**src/rtl/dma_pack_gen.sv**
```systemverilog
// dma_pack_gen
// Packs IN_W-bit DMA beats into OUT_W-bit buffer words and writes them to
// consecutive buffer addresses starting at base_addr.
//
// Ports
//   clk, rst        : rising-edge clock, synchronous active-high reset
//   start           : one-cycle pulse that begins a transfer (IDLE only)
//   base_addr       : first write address, latched on an accepted start
//   in_valid/in_ready/in_data/in_last : DMA beat stream (valid/ready)
//   buf_we/buf_ready/buf_waddr/buf_wdata : buffer write port (valid/ready)
//   busy            : transfer in progress (PACK or DRAIN)
//   done            : one-cycle pulse after the final write completes
//   words_written   : saturating count of completed writes this transfer
//   err_wrap        : sticky, write address wrapped inside a transfer
module dma_pack_gen #(
  parameter int IN_W   = 64,
  parameter int OUT_W  = 112,
  parameter int ADDR_W = 7
) (
  input  logic              clk,
  input  logic              rst,
  input  logic              start,
  input  logic [ADDR_W-1:0] base_addr,
  input  logic              in_valid,
  output logic              in_ready,
  input  logic [IN_W-1:0]   in_data,
  input  logic              in_last,
  output logic              buf_we,
  input  logic              buf_ready,
  output logic [ADDR_W-1:0] buf_waddr,
  output logic [OUT_W-1:0]  buf_wdata,
  output logic              busy,
  output logic              done,
  output logic [ADDR_W:0]   words_written,
  output logic              err_wrap
);

  localparam int BEATS  = (OUT_W + IN_W - 1) / IN_W;
  localparam int ASM_W  = BEATS * IN_W;
  localparam int BIDX_W = (BEATS > 1) ? $clog2(BEATS) : 1;

  localparam logic [1:0] ST_IDLE  = 2'd0;
  localparam logic [1:0] ST_PACK  = 2'd1;
  localparam logic [1:0] ST_DRAIN = 2'd2;

  localparam logic [BIDX_W-1:0] LAST_IDX  = BIDX_W'(BEATS - 1);
  localparam logic [ADDR_W:0]   WORDS_MAX = {(ADDR_W+1){1'b1}};
  localparam logic [ADDR_W-1:0] ADDR_MAX  = {ADDR_W{1'b1}};

  logic [1:0]        state_q, state_d;
  logic [BIDX_W-1:0] beat_idx_q, beat_idx_d;
  logic [ASM_W-1:0]  asm_q, asm_d;
  logic              we_q, we_d;
  logic [ADDR_W-1:0] waddr_q, waddr_d;
  logic [OUT_W-1:0]  wdata_q, wdata_d;
  logic              last_q, last_d;     // word in the output register is the transfer's final one
  logic [ADDR_W:0]   words_q, words_d;
  logic              err_q, err_d;
  logic              done_q, done_d;

  logic              beat_fire_s;
  logic              write_fire_s;
  logic              word_done_s;
  logic [ASM_W-1:0]  asm_ins_s;

  assign in_ready     = (state_q == ST_PACK) && (!we_q || buf_ready);
  assign beat_fire_s  = in_valid && in_ready;
  assign write_fire_s = we_q && buf_ready;
  // A word closes on its last beat slot, or early on in_last (partial flush).
  assign word_done_s  = (beat_idx_q == LAST_IDX) || in_last;

  assign buf_we        = we_q;
  assign buf_waddr     = waddr_q;
  assign buf_wdata     = wdata_q;
  assign busy          = (state_q == ST_PACK) || (state_q == ST_DRAIN);
  assign done          = done_q;
  assign words_written = words_q;
  assign err_wrap      = err_q;

  // Assembly register with the incoming beat dropped into its slot.
  always_comb begin
    asm_ins_s = asm_q;
    for (int k = 0; k < BEATS; k++) begin
      if (beat_idx_q == BIDX_W'(k)) begin
        asm_ins_s[k*IN_W +: IN_W] = in_data;
      end else begin
        asm_ins_s[k*IN_W +: IN_W] = asm_q[k*IN_W +: IN_W];
      end
    end
  end

  // Next-state logic for the FSM, packer and write port.
  always_comb begin
    state_d    = state_q;
    beat_idx_d = beat_idx_q;
    asm_d      = asm_q;
    we_d       = we_q;
    waddr_d    = waddr_q;
    wdata_d    = wdata_q;
    last_d     = last_q;
    words_d    = words_q;
    err_d      = err_q;
    done_d     = 1'b0;

    case (state_q)
      ST_IDLE: begin
        if (start) begin
          state_d    = ST_PACK;
          waddr_d    = base_addr;
          beat_idx_d = '0;
          asm_d      = '0;
          words_d    = '0;
          err_d      = 1'b0;
          last_d     = 1'b0;
        end else begin
          state_d = ST_IDLE;
        end
      end
      ST_PACK: begin
        if (beat_fire_s && in_last) begin
          state_d = ST_DRAIN;
        end else begin
          state_d = ST_PACK;
        end
      end
      ST_DRAIN: begin
        if (write_fire_s && last_q) begin
          state_d = ST_IDLE;
        end else begin
          state_d = ST_DRAIN;
        end
      end
      default: begin
        state_d = ST_IDLE;
      end
    endcase

    // Retire the word currently on the write port.
    if (write_fire_s) begin
      we_d    = 1'b0;
      waddr_d = waddr_q + ADDR_W'(1);
      // Stepping past the top address after the final write is not a wrap
      // inside the transfer, since nothing more is written.
      if ((waddr_q == ADDR_MAX) && !last_q) begin
        err_d = 1'b1;
      end else begin
        err_d = err_q;
      end
      if (words_q != WORDS_MAX) begin
        words_d = words_q + (ADDR_W+1)'(1);
      end else begin
        words_d = words_q;
      end
      if (last_q) begin
        done_d = 1'b1;
      end else begin
        done_d = 1'b0;
      end
    end else begin
      done_d = 1'b0;
    end

    // Accept a beat; a closing beat may reload the port in the same cycle
    // the previous word retires, since in_ready already guarantees room.
    if (beat_fire_s) begin
      if (word_done_s) begin
        we_d       = 1'b1;
        wdata_d    = asm_ins_s[OUT_W-1:0];
        last_d     = in_last;
        asm_d      = '0;      // unreceived slots of the next word read as zero
        beat_idx_d = '0;
      end else begin
        asm_d      = asm_ins_s;
        beat_idx_d = beat_idx_q + BIDX_W'(1);
      end
    end else begin
      asm_d = asm_d;
    end
  end

  // State registers with synchronous reset.
  always_ff @(posedge clk) begin
    if (rst) begin
      state_q    <= ST_IDLE;
      beat_idx_q <= '0;
      asm_q      <= '0;
      we_q       <= 1'b0;
      waddr_q    <= '0;
      wdata_q    <= '0;
      last_q     <= 1'b0;
      words_q    <= '0;
      err_q      <= 1'b0;
      done_q     <= 1'b0;
    end else begin
      state_q    <= state_d;
      beat_idx_q <= beat_idx_d;
      asm_q      <= asm_d;
      we_q       <= we_d;
      waddr_q    <= waddr_d;
      wdata_q    <= wdata_d;
      last_q     <= last_d;
      words_q    <= words_d;
      err_q      <= err_d;
      done_q     <= done_d;
    end
  end

endmodule

```
**config.mk**
```make
export PLATFORM = ihp-sg13g2
export DESIGN_NAME = dma_pack_gen
export DESIGN_NICKNAME = d
export VERILOG_FILES = /design/src/rtl/dma_pack_gen.sv
export SDC_FILE = /design/constraint.sdc
export NUM_CORES = 1
export LEC_CHECK = 0
export ABC_CLOCK_PERIOD_IN_PS = 1800
export BUFFER_PORTS_ARGS = -buffer_cell sg13g2_buf_4
export CORE_MARGIN = 20
export CORE_UTILIZATION = 55
export CTS_BUF_LIST = sg13g2_buf_2
export CTS_CLUSTER_SIZE = 8
export DETAILED_ROUTE_END_ITERATION = 12
export PLACE_DENSITY = 0.86
export SLEW_MARGIN = 10
export SYNTH_ARGS = -nofsm -noshare
export SYNTH_HDL_FRONTEND = slang
export SYNTH_SLANG_ARGS = --single-unit
```
**constraint.sdc**
```tcl
create_clock -name clk -period 1.8 [get_ports clk]
set_input_delay 0.36 -clock clk [delete_from_list [all_inputs] [get_ports clk]]
set_output_delay 0.36 -clock clk [all_outputs]
set_load 0.1 [all_outputs]
```
### Word level (Yosys, flattened, before mapping)

Cells that the tools add are included.

| cells by class | value |
|---|---|
| divide/modulo/power cells | 0 |
| shift-type cells | 0 |
| bitwise operators | 1 |
| reductions and logical operators | 22 |
| add/subtract/negate cells | 3 |
| eq/ne operators | 6 |
| $mul | 0 |
| magnitude comparators | 0 |
| muxes and demuxes | 31 |

Operators with widths:

| cell | number |
|---|---|
| two-way mux 112 bit | 4 |
| two-way mux 64 bit | 1 |
| two-way mux 48 bit | 1 |
| two-way mux 8 bit | 4 |
| two-way mux 7 bit | 3 |
| two-way mux 1 bit | 15 |
| adder 8 x 1 -> 8 bit, second input constant | 1 |
| != test 8 bit, second input constant | 1 |
| nonzero test 2 bit | 4 |
| adder 7 x 1 -> 7 bit, second input constant | 1 |
| == test 7 bit, second input constant | 1 |
| logical AND 1 bit | 6 |
| case mux 2 bit (3 select lines) | 1 |
| AND reduction 2 bit | 3 |
| AND reduction 3 bit | 2 |
| two-way mux 2 bit | 2 |
| != test 2 x 1 -> 1 bit, second input constant | 2 |
| logical OR 1 bit | 3 |
| == test 2 x 1 -> 1 bit, second input constant | 1 |
| == test 2 bit, second input constant | 1 |
| zero test 1 bit | 2 |
| zero test 2 bit | 1 |
| OR reduction 2 bit | 1 |
| adder 1 bit, second input constant | 1 |
| inverter 1 bit | 1 |

| word-level totals | value |
|---|---|
| memories kept | 0 |
| logic and storage cells | 73 |
| input bits | 77 |
| bits in latches | 0 |
| register bits | 246 |
| memory bits (read-only) | 0 |
| memory bits (writable) | 0 |

### Longest topological paths before layout

Gate-level depths: netlist of run 1.

| depth | value |
|---|---|
| word-level depth | 7 |
| depth in mapped cells | 9 |

### Worst setup path after synthesis of run 1

No wires, ideal clock.

| timing path | value |
|---|---|
| path kind | flip-flop to output port |
| start point | reg we_q (netlist: buf_we) |
| end point | out in_ready |
| path buffers | 1 |
| setup slack | 159 ps |
| stages on the path, launching flop included | 4 |
| arrival time | 1281 ps |
| path through | dfrbpq_1 buf_2 nor2b_2 nor2_1 |

| on the way | value |
|---|---|
| word-level cells in the longest chain between the ends | 3 |

Ends and longest elaborated chain:

| element | RTL line | text |
|---|---|---|
| start, declared | 53 | `logic we_q, we_d;` |
| start signal, assigned | 198 | `we_q <= we_d;` |
| zero test 1 bit | 66 | `assign in_ready = (state_q == ST_PACK) && (!we_q \|\| buf_ready);` |
| logical OR 1 bit | 66 |  |
| logical AND 1 bit | 66 |  |
| end, declared | 25 | `output logic in_ready,` |

No other way between the ends.

### Worst setup path in the final report of run 1

Same ends and word-level chain as after synthesis.

==> flow_metrics.tcl, run 1 <==
set metrics [dict create \
    start_util 0.562 \
    power_density_nw_per_um2 416 \
    rsz0062_at_grt "false" \
    cts_tree "built" \
    first_global_vias 10200 \
    fin_nets 1865 \
    dp.cells 1711 \
    core_sq_um 37800 \
    metal3_length_mm 18.5 \
    synth.distinct_cells 32 \
    drt_wl_total_mm 42.8 \
    fin_cells 1819 \
    metal4_wirelength_microns 807 \
    synthTopCellsByArea "dfrbpq_1, nor2_1, nor3_1, mux2_1, a21o_1" \
    clockBufferDepth 3 \
    numCtsBuffers 74 \
    violations "max-fanout violations" \
    arrival_ns 1.16 \
    peakVddDrop_v 0.00576 \
    yosysMostFrequentCell "dfrbpq_1" \
    drc_errors 0 \
    path_depth 3 \
    cpPeakStageDelay_ns 0.25 \
    critPathKind "flop to output port" \
    fin_util 0.713 \
    crit_buf_inv 1 \
    ctsRootBufferMaster "buf_2" \
    dp_hpwl_mm 34.2 \
    routedWlPerCell_microns 23.5 \
    ys.flop_type "dfrbpq_1" \
    worstHoldPathCells 3 \
    port_buffers 208 \
    drt-initial-drc-count 419 \
    drv_slew 0 \
    netlist_instances 1208 \
    taps 0 \
    area_growth_pct 26.9 \
    required_ns 1.44 \
    fp.dieH_microns 237 \
    outcome "finished, violations left" \
    grt_antenna_before_repair 0 \
    setup_viol 0 \
    drive_gt1_frac 0.191 \
    multi_input_area_sq_um 7800 \
    path_cells "nor2b_2, nor2_1, buf_4" \
    power.leakage_nw 832 \
    hold_class "input port to flop" \
    cts_sinks 246 \
    die_w_microns 237 \
    drt_pass1_iterations 4 \
    timing.final.crit_period_ns 1.52 \
    postRouteAntennaNets 0 \
    htree_levels 4 \
    hold_viol_final 0 \
    cp_top_family "flip-flops" \
    overflow 0 \
    tns_ns 0 \
    maxCapViolations 0 \
    clkLatencyLatePin_ns 0.47 \
    yosysTopAreaCell "dfrbpq_1" \
    dieArea_sq_um 56000 \
    synth_seq_cells 246 \
    ioPinCount 209 \
    ys_warn_count 1 \
    fin_skew_ns 0.0241 \
    fmax_mhz 656 \
    clk_pin_slew_ns 0.06 \
    period_share 0.847 \
    grt_start_max_net_pins 17 \
    seq_area_sq_um 12100 \
    grt_pass1_wl_mm 66.8 \
    diodes 0 \
    syn_area_sq_um 21300 \
    crit_path_end_kind "output port" \
    synth_top_cell_area_share 0.567 \
    synthTopCellsByCount "dfrbpq_1, nor2_1, nor3_1" \
    crit_slowest_cell "dfrbpq_1" \
    start_kind "flop" \
    rows 51 \
    grt_use_total 0.101 \
    wirelength_metal2_mm 23.5 \
    reg2regPathDepth 7 \
    synth_area_per_cell_sq_um 17.6 \
    gp_congestion 0.533 \
    ys_seq_area_frac 0.567 \
    via_count 9578 \
    vias_per_cell 5.27 \
    drv_fanout 1 \
    worstMarginPinSlew_ns 0.329 \
    slew_headroom 0.869 \
    nFillCells 1751 \
    worst-path-max-fanout 7 \
]
## stage by stage
step                      total power, mW  hold slack (ns)  cell area (sq um)  worst slack (ns)
final                                11.2           0.0694              27000             0.275
after global routing                 11.6         0.000203              27000             0.147
after CTS                            11.2           0.0285              27000             0.249
after detailed placement             9.06            0.264              26100             0.217
after global placement               9.03            0.263              26100             0.298
after floorplan                      8.66            0.254              23000             0.159
## layer usage
| layer | vias to the layer above | track usage | share of wire |
|---|---|---|---|
| Metal3 | 155 | 0.157 | 0.43 |
| Metal5 | - | 0 | 0 |
| Metal1 | 5126 | - | - |
| Metal4 | 0 | 0 | 0.019 |
| Metal2 | 4297 | 0.258 | 0.55 |
## layout by cell type, fill, tap and decap left out, types with 2 or more instances in the layout
cell type / synthesis / layout
buf_8: 20 / 2
and3_1: 3 / 3
buf_4: 8 / 210
a22oi_1: 3 / 3
and4_1: 2 / 2
nor4_2: 2 / 2
tiehi: 1 / 246
buf_1: 54 / 128
nand3_1: 23 / 23
nor3_2: 30 / 30
nand4_1: 8 / 8
nand2_1: 73 / 73
a221oi_1: 2 / 2
buf_2: 15 / 96
a21o_1: 51 / 51
inv_1: 54 / 77
inv_2: 0 / 3
mux2_1: 51 / 51
nand3b_1: 2 / 2
nor2_1: 223 / 223
nor2b_1: 18 / 18
nand2b_1: 3 / 3
and2_1: 67 / 67
nand2b_2: 2 / 2
nor4_1: 5 / 5
a21oi_1: 45 / 45
nor2b_2: 2 / 2
dfrbpq_1: 246 / 246
o21ai_1: 53 / 53
nor3_1: 139 / 139
## registers in the layout (all words and copies together) (netlist names)
register       cells
err_wrap           1
buf_we             1
buf_waddr          7
words_written      8
state_q            2
buf_wdata        112
beat_idx_q         1
asm_q            112
done               1
last_q             1
## report_power, final
group          switching (mW)  internal [mW]
registers              0.0711           7.56
clock network            1.35          0.927
logic                   0.915          0.409
## path summary, 6_finish.rpt
path                                              from                   endpoint  slack (ns)
worst max register to register   state_q[1]$_SDFF_PP0_     asm_q[27]$_SDFFE_PP0P_        0.31
worst max-delay path                 buf_we$_SDFF_PP0_                   in_ready        0.28
worst min register to register  asm_q[86]$_SDFFE_PP0P_     asm_q[86]$_SDFFE_PP0P_        0.28
worst min-delay path                      base_addr[0]  buf_waddr[0]$_SDFFE_PP0P_        0.07
## cell families after synthesis
group,synth area share
AND/OR/NAND/NOR,0.247
flip-flops,0.567
AO/OA/AOI/OAI,0.0752
buffers and inverters,0.0663
multiplexers,0.0435
XOR/XNOR,0.000683
other,0.000341
## repair_timing
item	CTS	global route
resized for setup	0	0
endpoints found under the hold margin	0	1
setup buffers	0	0
hold buffers	0	1
## layout make-up
class / count / share of cell area
clock buffers: 81 / 0.0272
clock inverters: 26 / 0.00545
inverters: 54 / 0.0109
multi-input cells: 810 / 0.289
flip-flops and latches: 246 / 0.447
tie cells: 246 / 0.0662
repair buffers: 356 / 0.155
## worst reg2reg max path: cells and delay by family (launching register included)
kind	cells	stage delay (ns)
AOI/OAI and AO/OA	1	0.14
buffers and inverters	3	0.46
DFF	1	0.23
and+or+nand+nor	3	0.54
Note: power is estimated with default switching activity, not from simulation.
==> run 2, diff against run 1 <==
--- a/config.mk
+++ b/config.mk
@@ -5,14 +5,14 @@
 export SDC_FILE = /design/constraint.sdc
 export NUM_CORES = 1
 export LEC_CHECK = 0
-export ABC_CLOCK_PERIOD_IN_PS = 1800
+export ABC_CLOCK_PERIOD_IN_PS = 1400
 export BUFFER_PORTS_ARGS = -buffer_cell sg13g2_buf_4
 export CORE_MARGIN = 20
-export CORE_UTILIZATION = 55
+export CORE_UTILIZATION = 52
 export CTS_BUF_LIST = sg13g2_buf_2
 export CTS_CLUSTER_SIZE = 8
 export DETAILED_ROUTE_END_ITERATION = 12
-export PLACE_DENSITY = 0.86
+export PLACE_DENSITY = 0.85
 export SLEW_MARGIN = 10
 export SYNTH_ARGS = -nofsm -noshare
 export SYNTH_HDL_FRONTEND = slang
==> constraint.sdc (replaced) <==
create_clock -name clk -period 1.4 [get_ports clk]
set_input_delay 0.28 -clock clk [delete_from_list [all_inputs] [get_ports clk]]
set_output_delay 0.28 -clock clk [all_outputs]
set_load 0.1 [all_outputs]
==> flow_metrics.tcl, run 2 (same netlist as run 1, synthesis figures left out) <==
set metrics [dict create \
    outcome "finished, violations left" \
    violations "max-fanout violations" \
    reg2reg_slack_ns 0.02 \
    fp.dieH_microns 242 \
    nFillCells 1792 \
    clockBufferDepth 3 \
    worstHoldPathCells 4 \
    r2r-end "buf_wdata[47]$_SDFFE_PP0P_" \
    cts_tree "built" \
    start_util 0.537 \
    worst-path-max-fanout 8 \
    critPathCapture "buf_wdata[47]$_SDFFE_PP0P_" \
    grt_start_max_net_pins 17 \
    pwr-share-seq 0.672 \
    grt_use_total 0.0990 \
    final_common_cell "tiehi" \
    clk_pin_slew_ns 0.06 \
    drt_wl_total_mm 44.9 \
    setup_viol 0 \
    place_area_sq_um 26400 \
    maxCapViolations 0 \
    grt_pass1_wl_mm 68.8 \
    overflow 0 \
    power_density_nw_per_um2 518 \
    vias_per_cell 5.28 \
    port_buffers 208 \
    power.switching_mw 3.05 \
    fin_nets 1929 \
    critPathKind "flop to flop" \
    grt_antenna_before_repair 1 \
    stdcell_area_sq_um 28200 \
    diodes 0 \
    fmax_mhz 723 \
    required_ns 1.72 \
    period_share 0.988 \
    p_sw_frac 0.209 \
    drt_pass1_iterations 5 \
    ctsRootBufferMaster "buf_2" \
    cts_sinks 246 \
    comb_power_share 0.127 \
    rows 52 \
    start_kind "flop" \
    drive_gt1_frac 0.208 \
    taps 0 \
    drv_fanout 1 \
    crit_path_end_kind "flop" \
    worstSetupStartpoint "state_q[1]$_SDFF_PP0_" \
    area_growth_pct 32.5 \
    pwr-share-clk 0.201 \
    drc_errors 0 \
    fin_util 0.711 \
    intPower_mw 11.6 \
    first_global_vias 10300 \
    rsz0062_at_grt "true" \
    timing.final.crit_period_ns 1.38 \
    dieArea_sq_um 58700 \
    gp_congestion 0.543 \
    hold_viol_final 0 \
    arrival_ns 1.70 \
    drv_slew 0 \
    postRouteAntennaNets 0 \
    numCtsBuffers 74 \
    peakVddDrop_v 0.00698 \
    die_w_microns 242 \
    drt-initial-drc-count 554 \
    worstMarginPinSlew_ns 0.381 \
    power.leakage_nw 905 \
    dp_hpwl_mm 34.9 \
    final_cell_mix "tiehi, dfrbpq_1, nor2_1" \
    core_sq_um 39600 \
    hold_class "input port to flop" \
    clkLatencyLatePin_ns 0.50 \
    fin_skew_ns 0.0535 \
    htree_levels 4 \
    via_count 9940 \
    reg2regPathDepth 8 \
    slew_headroom 0.848 \
    r2r-start "state_q[1]$_SDFF_PP0_" \
    routedWlPerCell_microns 23.9 \
    ioPinCount 209 \
]
## run 2: cell types whose count changed in the layout (fill, tap and decap cells not counted), sizes merged
cell and change:
buf +19, dlygate4sd3 +45, inv -2
## run 2: worst max-delay path, cell delays in order, from the launching register on
cell and delay (ns):
dfrbpq_2 0.22, nand2b_2 0.14, nor4_2 0.25, buf_8 0.16, buf_1 0.09, buf_8 0.08, buf_2 0.10, nor2_1 0.05
nor3_1 0.11
## run 2: metal layers
metal   wire, microns  GRT usage  part of all wire
Metal4           1330    0.00201             0.030
Metal5              0          0                 0
Metal3          18600      0.149              0.42
Metal2          24900      0.257              0.56
## run 2: worst min path at each step
| stage | start | end | slack (ns) |
|---|---|---|---|
| 4_1_cts | base_addr[5] | buf_waddr[5]$_SDFFE_PP0P_ | 0.006 |
| 3_5_place_dp | asm_q[99]$_SDFFE_PP0P_ | asm_q[99]$_SDFFE_PP0P_ | 0.26 |
| 2_1_floorplan | asm_q[100]$_SDFFE_PP0P_ | asm_q[100]$_SDFFE_PP0P_ | 0.25 |
| 3_3_place_gp | asm_q[64]$_SDFFE_PP0P_ | asm_q[64]$_SDFFE_PP0P_ | 0.26 |
| 5_1_grt | in_data[38] | asm_q[38]$_SDFFE_PP0P_ | -0.001 |
| 6_report | in_data[48] | asm_q[48]$_SDFFE_PP0P_ | 0.06 |
## run 2: final cells by class
type	instances	area, sq um	area share
inverters	54	294	0.0104
multi-input cells	810	7800	0.277
flip-flops and latches	246	12100	0.428
tie cells	246	1790	0.0634
clock buffers	81	735	0.0261
repair buffers	420	5360	0.190
clock inverters	24	140	0.00496
## run 2: through the flow
stage               std cells  hold slack (ns)  power, mW  setup TNS, ns  setup slack (ns)
floorplan                1453            0.254       11.1              0            0.0897
finish                   1881           0.0562       14.6              0            0.0165
detailed placement       1721            0.264       11.7        -0.0497           -0.0492
global route             1881         -0.00145       15.1         -0.224           -0.0672
CTS                      1835          0.00607       14.5              0           0.00235
global placement         1721            0.263       11.7              0            0.0722
## run 2: repair_timing
action / CTS / global route
hold endpoints to repair: 8 / 38
endpoints found under the setup margin: 3 / 39
pin swaps: 0 / 3
resized for setup: 3 / 8
setup buffers: 2 / 7
hold buffers: 7 / 39
## run 2: power groups by stage
stage          clock network, mW  registers (mW)  logic, mW
2_1_floorplan                  0            10.5      0.647
3_3_place_gp                   0            9.96       1.70
3_5_place_dp                   0            9.97       1.74
4_1_cts                     2.94            9.81       1.76
5_1_grt                     3.29            9.81       1.98
6_report                    2.94            9.81       1.86
==> run 3, diff against run 2 <==
--- a/config.mk
+++ b/config.mk
@@ -12,7 +12,8 @@
 export CTS_BUF_LIST = sg13g2_buf_2
 export CTS_CLUSTER_SIZE = 8
 export DETAILED_ROUTE_END_ITERATION = 12
-export PLACE_DENSITY = 0.85
+export PLACE_DENSITY = 0.79
+export RECOVER_POWER = 100
 export SLEW_MARGIN = 10
 export SYNTH_ARGS = -nofsm -noshare
 export SYNTH_HDL_FRONTEND = slang
==> flow_metrics.tcl, run 3 (same netlist as run 1, synthesis figures left out) <==
set metrics [dict create \
    outcome "finished clean" \
    drv_slew 0 \
    whs_ns 0.0614 \
    overflow 0 \
    cts_sinks 246 \
    core_sq_um 39600 \
    dp_hpwl_mm 34.1 \
    clockBufferDepth 3 \
    port_buffers 208 \
    diodes 0 \
    fp.dieH_microns 242 \
    fmax_mhz 757 \
    drc_errors 0 \
    hold_class "input port to flop" \
    hold_viol_final 0 \
    ioPinCount 209 \
    worst-path-max-fanout 8 \
    fin_skew_ns 0.0338 \
    tns_ns 0 \
    drt-initial-drc-count 517 \
    rows 52 \
    nFillCells 1910 \
    slew_headroom 0.874 \
    fin_nets 1880 \
    period_share 0.943 \
    clk_pin_slew_ns 0.06 \
    setup_viol 0 \
    final_cell_mix "tiehi, dfrbpq_1, nor2_1" \
    drt_pass1_iterations 4 \
    final_common_cell "tiehi" \
    start_kind "flop" \
    power_density_nw_per_um2 524 \
    ctsRootBufferMaster "buf_2" \
    timing.final.crit_period_ns 1.32 \
    critPathKind "flop to flop" \
    grt_start_max_net_pins 9 \
    cts_tree "built" \
    crit_path_end_kind "flop" \
    start_util 0.537 \
    grt_use_total 0.0949 \
    dieArea_sq_um 58700 \
    arrival_ns 1.63 \
    gp_congestion 0.536 \
    area_growth_pct 28.9 \
    drt_wl_total_mm 42.6 \
    grt_pass1_wl_mm 66.5 \
    die_w_microns 242 \
    power.leakage_nw 918 \
    fin_util 0.692 \
    peakVddDrop_v 0.0125 \
    via_count 9498 \
    numCtsBuffers 65 \
    htree_levels 3 \
    drv_fanout 0 \
    drive_gt1_frac 0.205 \
    first_global_vias 10200 \
    required_ns 1.71 \
    clkLatencyLatePin_ns 0.45 \
    taps 0 \
    routedWlPerCell_microns 23.1 \
    postRouteAntennaNets 0 \
    grt_antenna_before_repair 1 \
    maxCapViolations 0 \
    worstMarginPinSlew_ns 0.316 \
    vias_per_cell 5.16 \
]
## run 3: cell types whose count changed in the layout (fill, tap and decap cells not counted)
cell / before / now
buf_4: 215 / 211
buf_1: 110 / 117
buf_8: 17 / 14
dlygate4sd3_1: 46 / 6
buf_2: 113 / 103
inv_1: 73 / 81
inv_2: 5 / 7
## run 3: worst max-delay path, cell delays in order (launching register included)
cell,delay [ns]
dfrbpq_2,0.22
nor2_1,0.14
nor4_2,0.06
buf_2,0.11
buf_1,0.08
nor3_2,0.13
buf_2,0.12
buf_8,0.08
buf_2,0.12
and2_1,0.11
## run 3: worst paths after layout
| kind | from | end | slack [ns] | depth (start not counted) |
|---|---|---|---|---|
| hold reg to reg | asm_q[109]$_SDFFE_PP0P_ | asm_q[109]$_SDFFE_PP0P_ | 0.28 | 1 |
| setup / recovery | beat_idx_q$_SDFFE_PP0P_ | asm_q[67]$_SDFFE_PP0P_ | 0.08 | 9 |
| hold / removal | start | state_q[0]$_SDFF_PP0_ | 0.06 | 3 |
| setup reg to reg | beat_idx_q$_SDFFE_PP0P_ | asm_q[67]$_SDFFE_PP0P_ | 0.08 | 9 |
## run 3: power by group
group          switching [mW]  internal, mW  total (mW)
combinational            1.18         0.579        1.76
sequential             0.0899          9.71        9.80
clock                    1.73          1.07        2.80
## run 3: per-layer routing
layer / routed length, microns / share of wire / track usage
Metal2: 23500 / 0.55 / 0.236
Metal3: 18600 / 0.44 / 0.152
Metal4: 573 / 0.013 / 0.000596
Metal5: 14 / 0.00033 / 0
## run 3: per-stage QoR
step / total power, mW / instances / setup slack (ns) / area [sq um]
2_1_floorplan: 11.1 / 1453 / 0.0897 / 23100
3_3_place_gp: 11.7 / 1724 / 0.00241 / 26400
3_5_place_dp: 11.7 / 1724 / -0.0218 / 26400
4_1_cts: 14.4 / 1829 / 0.00824 / 27200
5_1_grt: 14.8 / 1841 / -0.00965 / 27400
6_report: 14.4 / 1841 / 0.0796 / 27400
## run 3: final cells by class
cell class	count	area (sq um)	share of cell area
inverters	54	294	0.0107
multi-input cells	810	7800	0.285
flip-flops and latches	246	12100	0.440
clock inverters	34	198	0.00721
clock buffers	71	644	0.0235
tie cells	246	1790	0.0651
repair buffers	380	4630	0.169
## run 3: timing repair
| item | in CTS | in global routing |
|---|---|---|
| hold buffers | 0 | 6 |
| setup buffers | 0 | 6 |
| hold endpoints to repair | 0 | 6 |
| cloned | 0 | 0 |
| gates resized for setup | 1 | 12 |
| setup endpoints to repair | 1 | 115 |
| pin swaps | 0 | 3 |
